File: config.mk
export PLATFORM = asap7
export DESIGN_NAME = imem_loader
export DESIGN_NICKNAME = d
export VERILOG_FILES = /design/src/rtl/cpu_pkg.sv /design/src/rtl/imem_loader_byte_packer.sv /design/src/rtl/imem_loader.sv
export SDC_FILE = /design/constraint.sdc
export NUM_CORES = 1
export LEC_CHECK = 0
export BUFFER_PORTS_ARGS = -buffer_cell BUFx2_ASAP7_75t_R
export CAP_MARGIN = 20
export CORE_MARGIN = 1
export CORE_UTILIZATION = 50
export CORNER = BC
export CTS_BUF_LIST = BUFx8_ASAP7_75t_R
export DETAILED_ROUTE_END_ITERATION = 12
export GPL_TIMING_DRIVEN = 0
export PLACE_DENSITY = 0.77
export SYNTH_ARGS = -nofsm -noshare
export SYNTH_HDL_FRONTEND = slang
export SYNTH_SLANG_ARGS = --single-unit
File: constraint.sdc
# times in ps, capacitances in fF
create_clock -name clk -period 415 [get_ports clk]
set_input_delay 62.25 -clock clk [delete_from_list [all_inputs] [get_ports clk]]
set_output_delay 62.25 -clock clk [all_outputs]
set_load 5 [all_outputs]
File: src/rtl/cpu_pkg.sv
// Shared CPU types: instruction word, program-loader FSM states and
// the default frame start marker.
package cpu_pkg;

   typedef logic [31:0] instr_t;

   typedef enum logic [2:0] {
      S_IDLE,
      S_LEN_LO,
      S_LEN_HI,
      S_DATA,
      S_WRITE,
      S_CHK,
      S_DONE
   } loader_state_t;

   localparam logic [7:0] SYNC_BYTE_DEF = 8'hA5;

endpackage

File: src/rtl/imem_loader_byte_packer.sv
// byte_packer: little-endian 8->32 shift-in; word_valid_o pulses with the
// 4th byte, and word_o is valid in that same cycle.
module byte_packer
   import cpu_pkg::*;
(
   input  logic       clk,
   input  logic       rst_n,
   input  logic       clear_i,
   input  logic       valid_i,
   input  logic [7:0] byte_i,
   output instr_t     word_o,
   output logic       word_valid_o
);

   logic [1:0]  cnt_q;
   logic [23:0] sh_q;

   assign word_o       = {byte_i, sh_q};
   assign word_valid_o = valid_i && !clear_i && (cnt_q == 2'd3);

   always_ff @(posedge clk) begin
      if (!rst_n) begin
         cnt_q <= 2'd0;
         sh_q  <= 24'd0;
      end else if (clear_i) begin
         cnt_q <= 2'd0;
         sh_q  <= 24'd0;
      end else if (valid_i) begin
         cnt_q <= cnt_q + 2'd1;
         sh_q  <= {byte_i, sh_q[23:8]};
      end
   end

endmodule

File: src/rtl/imem_loader.sv
// Framed byte-stream program loader into instruction memory; holds the CPU.
// Define IMEM_LOADER_CHECKSUM_EN to require a trailing XOR checksum byte.
module imem_loader
   import cpu_pkg::*;
#(
   parameter int unsigned ADDR_W      = 8,
   parameter int unsigned BASE_ADDR   = 0,
   parameter logic [7:0]  SYNC_BYTE   = SYNC_BYTE_DEF,
   parameter int unsigned TIMEOUT_CYC = 1000000
) (
   input  logic              clk,
   input  logic              rst_n,
   input  logic              in_valid,
   input  logic [7:0]        in_data,
   output logic              in_ready,
   output logic              imem_we,
   output logic [ADDR_W-1:0] imem_addr,
   output instr_t            imem_wdata,
   output logic              cpu_hold,
   output logic              load_done,
   output logic              load_err
);

`ifdef IMEM_LOADER_CHECKSUM_EN
   localparam bit CHK_EN = 1'b1;
`else
   localparam bit CHK_EN = 1'b0;
`endif

   loader_state_t     state_q;
   logic [15:0]       len_q, idx_q;
   logic [31:0]       tmo_q;
   logic [7:0]        chk_q;
   logic              bad_q, we_q, hold_q, done_q, err_q;
   logic [ADDR_W-1:0] addr_q;
   instr_t            wdata_q;

   logic   acc, timed, tmo_hit, last, in_range, to_done, fin_bad;
   logic   pk_valid, pk_clear, pk_wv;
   instr_t pk_word;
   logic [31:0] waddr;

   assign in_ready   = !(state_q inside {S_WRITE, S_DONE});
   assign acc        = in_valid && in_ready;
   assign imem_we    = we_q;
   assign imem_addr  = addr_q;
   assign imem_wdata = wdata_q;
   assign cpu_hold   = hold_q;
   assign load_done  = done_q;
   assign load_err   = err_q;

   assign timed   = state_q inside {S_LEN_LO, S_LEN_HI, S_DATA, S_CHK};
   assign tmo_hit = (TIMEOUT_CYC != 0) && timed && !acc
                    && (tmo_q == TIMEOUT_CYC - 32'd1);
   assign last    = ({1'b0, idx_q} + 17'd1) == {1'b0, len_q};
   // Out-of-range words are dropped; the address is never allowed to wrap.
   assign waddr    = BASE_ADDR + {16'd0, idx_q};
   assign in_range = waddr < (32'd1 << ADDR_W);

   assign pk_clear = (state_q == S_IDLE);
   assign pk_valid = acc && (state_q == S_DATA);

   byte_packer u_packer (
      .clk          (clk),
      .rst_n        (rst_n),
      .clear_i      (pk_clear),
      .valid_i      (pk_valid),
      .byte_i       (in_data),
      .word_o       (pk_word),
      .word_valid_o (pk_wv)
   );

   always_comb begin
      to_done = 1'b0;
      fin_bad = bad_q;
      unique case (state_q)
         S_LEN_HI: to_done = acc && !CHK_EN
                             && ({in_data, len_q[7:0]} == 16'd0);
         S_WRITE:  to_done = last && !CHK_EN;
         S_CHK: begin
            to_done = acc;
            fin_bad = bad_q || (in_data != chk_q);
         end
         default: ;
      endcase
   end

   always_ff @(posedge clk) begin
      if (!rst_n) begin
         state_q <= S_IDLE;
         len_q   <= 16'd0;
         idx_q   <= 16'd0;
         tmo_q   <= 32'd0;
         chk_q   <= 8'd0;
         bad_q   <= 1'b0;
         we_q    <= 1'b0;
         addr_q  <= '0;
         wdata_q <= '0;
         hold_q  <= 1'b0;
         done_q  <= 1'b0;
         err_q   <= 1'b0;
      end else begin
         we_q   <= 1'b0;
         done_q <= 1'b0;
         if (timed && !acc) tmo_q <= tmo_q + 32'd1;
         else               tmo_q <= 32'd0;

         if (tmo_hit) begin
            err_q   <= 1'b1;
            state_q <= S_IDLE;
         end else begin
            unique case (state_q)
               S_IDLE: if (acc && in_data == SYNC_BYTE) begin
                  hold_q  <= 1'b1;
                  err_q   <= 1'b0;
                  bad_q   <= 1'b0;
                  chk_q   <= 8'd0;
                  idx_q   <= 16'd0;
                  state_q <= S_LEN_LO;
               end
               S_LEN_LO: if (acc) begin
                  len_q[7:0] <= in_data;
                  chk_q      <= chk_q ^ in_data;
                  state_q    <= S_LEN_HI;
               end
               S_LEN_HI: if (acc) begin
                  len_q[15:8] <= in_data;
                  chk_q       <= chk_q ^ in_data;
                  if ({in_data, len_q[7:0]} == 16'd0)
                     state_q <= CHK_EN ? S_CHK : S_DONE;
                  else
                     state_q <= S_DATA;
               end
               S_DATA: if (acc) begin
                  chk_q <= chk_q ^ in_data;
                  if (pk_wv) begin
                     wdata_q <= pk_word;
                     state_q <= S_WRITE;
                     if (in_range) begin
                        we_q   <= 1'b1;
                        addr_q <= waddr[ADDR_W-1:0];
                     end else begin
                        bad_q  <= 1'b1;
                     end
                  end
               end
               S_WRITE: begin
                  idx_q <= idx_q + 16'd1;
                  if (!last)       state_q <= S_DATA;
                  else if (CHK_EN) state_q <= S_CHK;
                  else             state_q <= S_DONE;
               end
               S_CHK: if (acc) state_q <= S_DONE;
               S_DONE: state_q <= S_IDLE;
               default: state_q <= S_IDLE;
            endcase

            // A failed load keeps the CPU held so a partial program never runs.
            if (to_done) begin
               if (fin_bad) err_q <= 1'b1;
               else begin
                  done_q <= 1'b1;
                  hold_q <= 1'b0;
               end
            end
         end
      end
   end

endmodule

==> impl_metrics.ini, run 1 <==
[synth]
ys_seq_area_share_pct = 41.3
syn_avg_cell_area_um2 = 0.128
ys.flop_type = DFFHQNx1
syn-num-nets = 814
synth_cells = 803
syn_area_um2 = 103
synth_cell_type_count = 30
ys_warn_count = 1
async_flop_share_pct = 0
ys_seq_elements = 146

[sta]
tightest_slew_ps = 92.6
rsz0062_at_grt = no
whs_ps = 39.4
slew_headroom_pct = 71.1
tns_ps = 0
fmax_ghz = 3.16
post-route-period-util_pct = 76.2
final_hold_viol_count = 0
finalSetupViolCount = 0
slew_violations = 0
final.min_clock_period_ps = 316
fin_skew_ps = 4.30

[clock_tree]
htreeDepth = 4
cts_tree = built
numCtsBuffers = 17
hold_buffers = 0
clock_latency_ps = 49
clock_path_buffers = 2
clk_root_buffer_cell = BUFx8
cts_resized = 0
path_clk_slew_ps = 14
cts_num_sinks = 146
cts_setup_buffers = 0

[power_and_ir_drop]
p_per_area_nw_per_um2 = 12900
internal-power_uw = 998
p_sw_uw = 483
pwr-share-comb_pct = 28.0
max-vdd-ir-drop_mv = 4.28
clkPwrFrac_pct = 30.1
p_leak_uw = 0.0766
p_seq_share_pct = 41.9
p_sw_share_pct = 32.6

[critical_path]
crit_type = flop to flop
r2r_end = tmo_q[31]$_SDFF_PN0_
path_max_fanout = 8
cp.arrival_ps = 356
worstSetupStartpoint = tmo_q[0]$_SDFF_PN0_
cp_common_cell = OR3x1
critPathCapture = tmo_q[31]$_SDFF_PN0_
slowest_delay_ps = 49
rr_worst_depth = 9
path_cells = OR5x1, OR5x1, BUFx3, OR3x1, OR3x1, OR3x1, OR3x1, XOR2x2, AND2x2
r2r_start = tmo_q[0]$_SDFF_PN0_
rrSetupSlack_ps = 99
worstPathRequired_ps = 454
startpoint_type = flop
critPathSlowestCell = DFFHQNx1
worst_setup_path_end_kind = flop

[status]
outcome = finished, final reports clean

[global_routing]
grt_max_degree = 17
grt_util_m3_pct = 16.2
grt.busiest_layer = M2
grt_use_total_pct = 8.91
grt_pass1_wl_mm = 3.10
grtUsagem4_pct = 2.07
use_m2_pct = 23.0
grt_pass1_vias = 6318
gr-total-overflow = 0

[finish]
fill_cells = 1003
area_delta_synth_final_pct = 11.4
drive_gt1_share_pct = 36.2
finalNetCount = 883
final_cell_mix = DFFHQNx1, NAND2x1, BUFx2, INVx1, OA211x2
mostFrequentLayoutCell = DFFHQNx1
diodes = 0

[placed_design]
io_buffers = 50
place_hpwl_mm = 1.38
gp_congestion = 0.583

[floorplan]
fp.dieW_um = 16.4
core_um2 = 201
initial_core_util_pct = 51.3
dieArea_um2 = 268
die_height_um = 16.4
ioPinCount = 56
num_rows = 52

[routing]
wl_mm = 1.93
dr.pass1.iters = 3
routedWlPerCell_um = 1.95
drt_iter0_drc = 194
postRouteAntennaNets = 0
num_vias = 7121
drc = 0
vias_per_cell = 7.20

[run]
max-cap-violations = 0

[hold_path]
hp-class = flop to flop
worst min path at each step:
stage,start,end,cells past startpoint
2_1_floorplan,tmo_q[24]$_SDFF_PN0_,tmo_q[24]$_SDFF_PN0_,1
3_3_place_gp,tmo_q[24]$_SDFF_PN0_,tmo_q[24]$_SDFF_PN0_,1
3_5_place_dp,tmo_q[24]$_SDFF_PN0_,tmo_q[24]$_SDFF_PN0_,1
4_1_cts,tmo_q[24]$_SDFF_PN0_,tmo_q[24]$_SDFF_PN0_,1
5_1_grt,tmo_q[24]$_SDFF_PN0_,tmo_q[24]$_SDFF_PN0_,1
6_report,tmo_q[24]$_SDFF_PN0_,tmo_q[24]$_SDFF_PN0_,1
critical path, delay by kind of cell (launching register included):
family                    cells  cell delay [ps]
xor gates and xnor gates      1               25
buffers and inverters         1               19
DFF                           1               49
and+or+nand+nor               7              212
kinds of logic (layout without fill, tap and decap cells):
group | Yosys count | after routing | share of synthesized area, %
AOI/OAI and AO/OA | 169 | 169 | 18.5
xor gates and xnor gates | 35 | 35 | 5.47
buffers and inverters | 154 | 236 | 8.41
and+or+nand+nor | 299 | 299 | 26.3
DFF | 146 | 146 | 41.3
area by class of cell:
type	count	area [um^2]	area share (%)
buffer	56	4.39	3.82
clock buffer	18	3.15	2.74
clock inverter	14	1.91	1.66
inverter	98	4.29	3.73
multi-input combinational	503	51.8	45.1
sequential	146	42.6	37.1
tap	104	3.03	2.64
timing repair buffer	50	3.65	3.17
power groups by stage:
| stage | logic, uW | registers, uW | clock network, uW |
|---|---|---|---|
| after global routing | 432 | 622 | 464 |
| after floorplan | 366 | 633 | 0 |
| after CTS | 412 | 620 | 448 |
| after detailed placement | 410 | 638 | 0 |
| after global placement | 408 | 638 | 0 |
| final | 415 | 620 | 446 |
synth_stat cells (all sizes together) (14+ instances only):
library cell / number / area [um^2]
XNOR2: 16 / 2.60
XOR2: 19 / 3.05
DFFHQN: 146 / 42.6
NOR2: 19 / 1.66
OR2: 14 / 1.22
OR4: 19 / 1.95
OR3: 40 / 3.50
BUF: 56 / 4.39
NAND2: 122 / 10.7
OA21: 33 / 3.37
INV: 98 / 4.29
AND3: 48 / 4.20
OA211: 89 / 10.4
OAI21: 15 / 1.75
metrics by stage:
| step | total power, uW | instance area, um^2 | worst slack [ps] | util [%] | instances |
|---|---|---|---|---|---|
| 2_1_floorplan | 999 | 103 | 111 | - | 803 |
| 3_3_place_gp | 1050 | 110 | 99.0 | 54.6 | 957 |
| 6_report | 1480 | 115 | 98.7 | 57.2 | 989 |
| 5_1_grt | 1520 | 115 | 93.1 | 57.2 | 989 |
| 3_5_place_dp | 1050 | 110 | 96.8 | 54.6 | 957 |
| 4_1_cts | 1480 | 115 | 101 | 57.2 | 989 |
registers in the layout (all words and copies together), names as in the netlist:
register	flops
len_q	16
load_err	1
state_q	3
imem_we	1
imem_addr	8
u_packer.cnt_q	2
idx_q	16
load_done	1
u_packer.sh_q	24
bad_q	1
cpu_hold	1
tmo_q	32
chk_q	8
imem_wdata	32
layer usage:
layer	vias to the layer above	wire, um
M1	2856	-
M2	3837	848
M3	374	877
M4	54	154
M5	0	48
M6	0	0
M7	-	0
No activity file was read; power rests on OpenSTA's default activity.
==> run 2: changes to the inputs <==
Settings changed: PLACE_DENSITY 0.77 to 0.8.
Clock period 415 ps to 260 ps, I/O delays scaled along.
==> impl_metrics.ini, run 2 (synthesis gave the netlist of run 1 again) <==
[finish]
fill_cells = 1008
finalNetCount = 927
instances_no_fill = 1032
final_cell_mix = DFFHQNx1, NAND2x1, INVx1
mostFrequentLayoutCell = DFFHQNx1
multi_input_area_um2 = 52.1
final_util_pct = 58.9
final_cell_area_um2 = 118
area_delta_synth_final_pct = 14.9
regArea_um2 = 42.6
diodes = 0
drive_gt1_share_pct = 39.7

[sta]
slew_violations = 0
fmax_ghz = 3.63
fin_skew_ps = 4.58
post-route-period-util_pct = 106
setup_ws_ps = -15.6
finalSetupViolCount = 6
rsz0062_at_grt = yes
final_hold_viol_count = 0
tightest_slew_ps = 90.8
final.min_clock_period_ps = 276
slew_headroom_pct = 71.6

[run]
max-cap-violations = 0

[global_routing]
grt_max_degree = 17
grt_use_total_pct = 9.08
grt_pass1_wl_mm = 3.16
grt_pass1_vias = 6461
gr-total-overflow = 0

[placed_design]
place_hpwl_mm = 1.37
post-place-ws_ps = -51.7
gp_congestion = 0.596
io_buffers = 50
place_inst = 957
dpl_cell_area_um2 = 110

[clock_tree]
clk_root_buffer_cell = BUFx8
htreeDepth = 4
clock_path_buffers = 2
cts_tree = built
numCtsBuffers = 17
clock_latency_ps = 49
path_clk_slew_ps = 14
cts_num_sinks = 146
hold_buffers = 0

[critical_path]
path_max_fanout = 4
cp_common_cell = BUFx6f
path_cells = BUFx6f, OR4x2, BUFx6f, BUFx3, NOR3x2, XNOR2x2, INVx1, OR5x1, OR4x1, AO21x1, OA211x2
slowest_delay_ps = 38
worstPathRequired_ps = 305
critPathSlowestCell = DFFHQNx1
rrSetupSlack_ps = -16
cp.arrival_ps = 320
crit_type = flop to flop
worst_setup_path_end_kind = flop
startpoint_type = flop

[power_and_ir_drop]
max-vdd-ir-drop_mv = 5.46
p_leak_uw = 0.0835
p_per_area_nw_per_um2 = 19700

[floorplan]
fp.dieW_um = 16.4
ioPinCount = 56
num_rows = 52
dieArea_um2 = 268
initial_core_util_pct = 51.3
die_height_um = 16.4
core_um2 = 201

[routing]
postRouteAntennaNets = 0
wl_mm = 1.98
vias_per_cell = 7.17
dr.pass1.iters = 4
drt_iter0_drc = 231
routedWlPerCell_um = 1.92
drc = 0
num_vias = 7396

[status]
outcome = finished, violations left
violations = setup timing

[hold_path]
hp-class = primary input to flop
run 2: cell types whose count changed in the layout (fill, tap and decap cells not counted), moves of 2 or more:
cell      previous run  this run
BUFx3                2        48
DFFHQNx2             0         3
BUFx6f               2         4
DFFHQNx1           146       143
INVx1               99       101
BUFx4f               3         0
run 2: report_power, final:
part	total, uW	internal [uW]	leakage [uW]	switching (uW)
Combinational	671	311	0.0560	360
Sequential	990	941	0.0242	48.9
Clock	668	324	0.00338	344
run 2: stage by stage:
| step | hold slack [ps] | total power (uW) | TNS (ps) |
|---|---|---|---|
| after global routing | 19.2 | 2390 | -94.5 |
| after global placement | 39.0 | 1670 | -361 |
| after floorplan | 35.6 | 1590 | -192 |
| after CTS | 19.9 | 2320 | -78.1 |
| after detailed placement | 38.9 | 1670 | -377 |
| final | 20.9 | 2330 | -63.6 |
run 2: per-layer routing:
layer,up-vias,track usage (%),wire (um)
M7,-,0,0
M6,0,0,0
M5,0,2.36,44
M4,55,2.38,185
M3,439,16.8,922
M2,3961,22.9,831
M1,2941,-,-
run 2: repair_timing:
action                     in CTS  in global routing
setup endpoints to repair      14                 12
pin swaps                      18                 12
setup buffers                  33                 13
gates cloned                    1                  0
gates resized for setup         6                  4
run 2: final timing paths:
path	start	cells past startpoint	to
worst max-delay path	idx_q[5]$_SDFFE_PN0P_	11	cpu_hold$_SDFFE_PN0N_
worst min-delay path	in_data[6]	2	imem_wdata[30]$_SDFFE_PN0P_
worst max register to register	idx_q[5]$_SDFFE_PN0P_	11	cpu_hold$_SDFFE_PN0N_
worst min register to register	tmo_q[24]$_SDFF_PN0_	1	tmo_q[24]$_SDFF_PN0_
run 2: worst max-delay path: cells and delay by family (launching register included):
| family | cells | cell delay [ps] |
|---|---|---|
| AO/OA/AOI/OAI | 2 | 49 |
| buffers and inverters | 4 | 52 |
| flip-flops | 1 | 38 |
| AND/OR/NAND/NOR | 4 | 107 |
| XOR/XNOR | 1 | 25 |
run 2: cell type report:
cell class	count	area share, %
plain buffers	53	3.43
clock buffers	17	2.51
clock inverters	14	1.29
inverters	98	3.62
multi-input cells	503	44.0
flip-flops and latches	146	36.0
well taps	104	2.56
repair buffers	97	6.64
==> run 3: changes to the inputs <==
Settings changed: PLACE_DENSITY 0.8 to 0.77.
Clock period 260 ps to 255 ps, I/O delays scaled along.
==> impl_metrics.ini, run 3 (synthesis gave the netlist of run 1 again) <==
[floorplan]
fp.dieW_um = 16.4
core_um2 = 201
ioPinCount = 56
dieArea_um2 = 268
num_rows = 52
initial_core_util_pct = 51.3
die_height_um = 16.4

[clock_tree]
cts_tree = built
numCtsBuffers = 17
clk_root_buffer_cell = BUFx8
clock_latency_ps = 51
htreeDepth = 4
hold_buffers = 0
cts_num_sinks = 146
clock_path_buffers = 2
path_clk_slew_ps = 14

[critical_path]
path_cells = BUFx3, OR4x2, OR4x1, XNOR2x1, XNOR2x1, OR5x1, OR4x1, BUFx3, AOI22x1, OA21x2
worst_setup_path_end_kind = flop
cp.depth = 10
path_max_fanout = 5
worstPathRequired_ps = 295
path_delay_family = simple AND/OR/NAND/NOR gates
cp.arrival_ps = 321
crit_type = flop to flop
critPathSlowestCell = OR4x1
slowest_delay_ps = 37
path_buf_inv = 2
rr_worst_depth = 10
startpoint_type = flop

[power_and_ir_drop]
p_leak_uw = 0.0835
internal-power_uw = 1620
p_seq_share_pct = 42.1
clkPwrFrac_pct = 29.3
total_power_uw = 2400
p_sw_uw = 775
max-vdd-ir-drop_mv = 6.05
p_sw_share_pct = 32.3
pwr-share-comb_pct = 28.6
p_per_area_nw_per_um2 = 20300

[sta]
rsz0062_at_grt = yes
final.min_clock_period_ps = 281
tns_ps = -146
tightest_slew_ps = 92.8
finalSetupViolCount = 11
setup_ws_ps = -26.3
fin_skew_ps = 5.92
whs_ps = 16.3
post-route-period-util_pct = 110
slew_violations = 0
slew_headroom_pct = 71.0
fmax_ghz = 3.56
final_hold_viol_count = 0

[placed_design]
place_inst = 957
place_hpwl_mm = 1.40
gp_congestion = 0.593
io_buffers = 50

[finish]
finalNetCount = 924
diodes = 0
drive_gt1_share_pct = 39.6
instances_no_fill = 1030
final_util_pct = 58.9
area_delta_synth_final_pct = 14.7
final_cell_mix = DFFHQNx1, NAND2x1, INVx1
mostFrequentLayoutCell = DFFHQNx1

[run]
max-cap-violations = 0

[routing]
vias_per_cell = 7.22
drt_iter0_drc = 189
routedWlPerCell_um = 1.96
drc = 0
postRouteAntennaNets = 0
num_vias = 7438
dr.pass1.iters = 4
wl_mm = 2.02

[hold_path]
hp-class = primary input to flop
min_delay_path_depth = 2

[status]
outcome = finished, violations left
violations = setup timing

[global_routing]
grt_pass1_vias = 6725
grt_pass1_wl_mm = 3.24
gr-total-overflow = 0
grt_use_total_pct = 9.31
grt_max_degree = 17
[run 3: per-stage QoR]
step	worst slack, ps	cell area (um^2)
6_report	-26.3	118
5_1_grt	-33.6	118
4_1_cts	-27.7	117
3_5_place_dp	-55.0	110
3_3_place_gp	-54.3	110
2_1_floorplan	-43.3	103
[run 3: repair_timing]
action / 4_1_cts / 5_1_grt
gates resized for setup: 6 / 5
cloned: 1 / 0
setup buffers: 29 / 12
endpoints found under the hold margin: 0 / 0
endpoints found under the setup margin: 15 / 18
pin swaps: 17 / 12
[run 3: worst paths after layout]
| kind | startpoint | to | slack [ps] |
|---|---|---|---|
| max | idx_q[7]$_SDFFE_PN0P_ | load_err$_SDFF_PN0_ | -26 |
| min | in_data[1] | len_q[1]$_SDFFE_PN0P_ | 16 |
| max reg2reg | idx_q[7]$_SDFFE_PN0P_ | load_err$_SDFF_PN0_ | -26 |
| min reg2reg | tmo_q[24]$_SDFF_PN0_ | tmo_q[24]$_SDFF_PN0_ | 40 |
[run 3: power groups by stage]
stage / sequential (uW) / clock [uW] / combinational, uW
4_1_cts: 1010 / 701 / 678
3_5_place_dp: 1040 / 0 / 671
5_1_grt: 1010 / 730 / 712
2_1_floorplan: 1030 / 0 / 595
6_report: 1010 / 702 / 685
3_3_place_gp: 1040 / 0 / 665
[run 3: routing by layer]
| metal | part of all wire [%] | track usage (%) | wire length [um] | up-vias |
|---|---|---|---|---|
| M1 | - | - | - | 2937 |
| M2 | 42 | 23.4 | 857 | 4024 |
| M3 | 46 | 17.3 | 936 | 426 |
| M4 | 9.1 | 2.72 | 184 | 51 |
| M5 | 2.1 | 2.25 | 42 | 0 |
| M6 | 0 | 0 | 0 | 0 |
| M7 | 0 | 0 | 0 | - |
[run 3: layout make-up]
cell class	instances	area [um^2]
buffer	55	4.34
sequential	146	42.6
fill	1021	82.6
timing repair buffer	92	7.39
clock inverter	14	1.50
clock buffer	18	3.15
inverter	98	4.29
multi-input combinational	503	52.0
tap	104	3.03
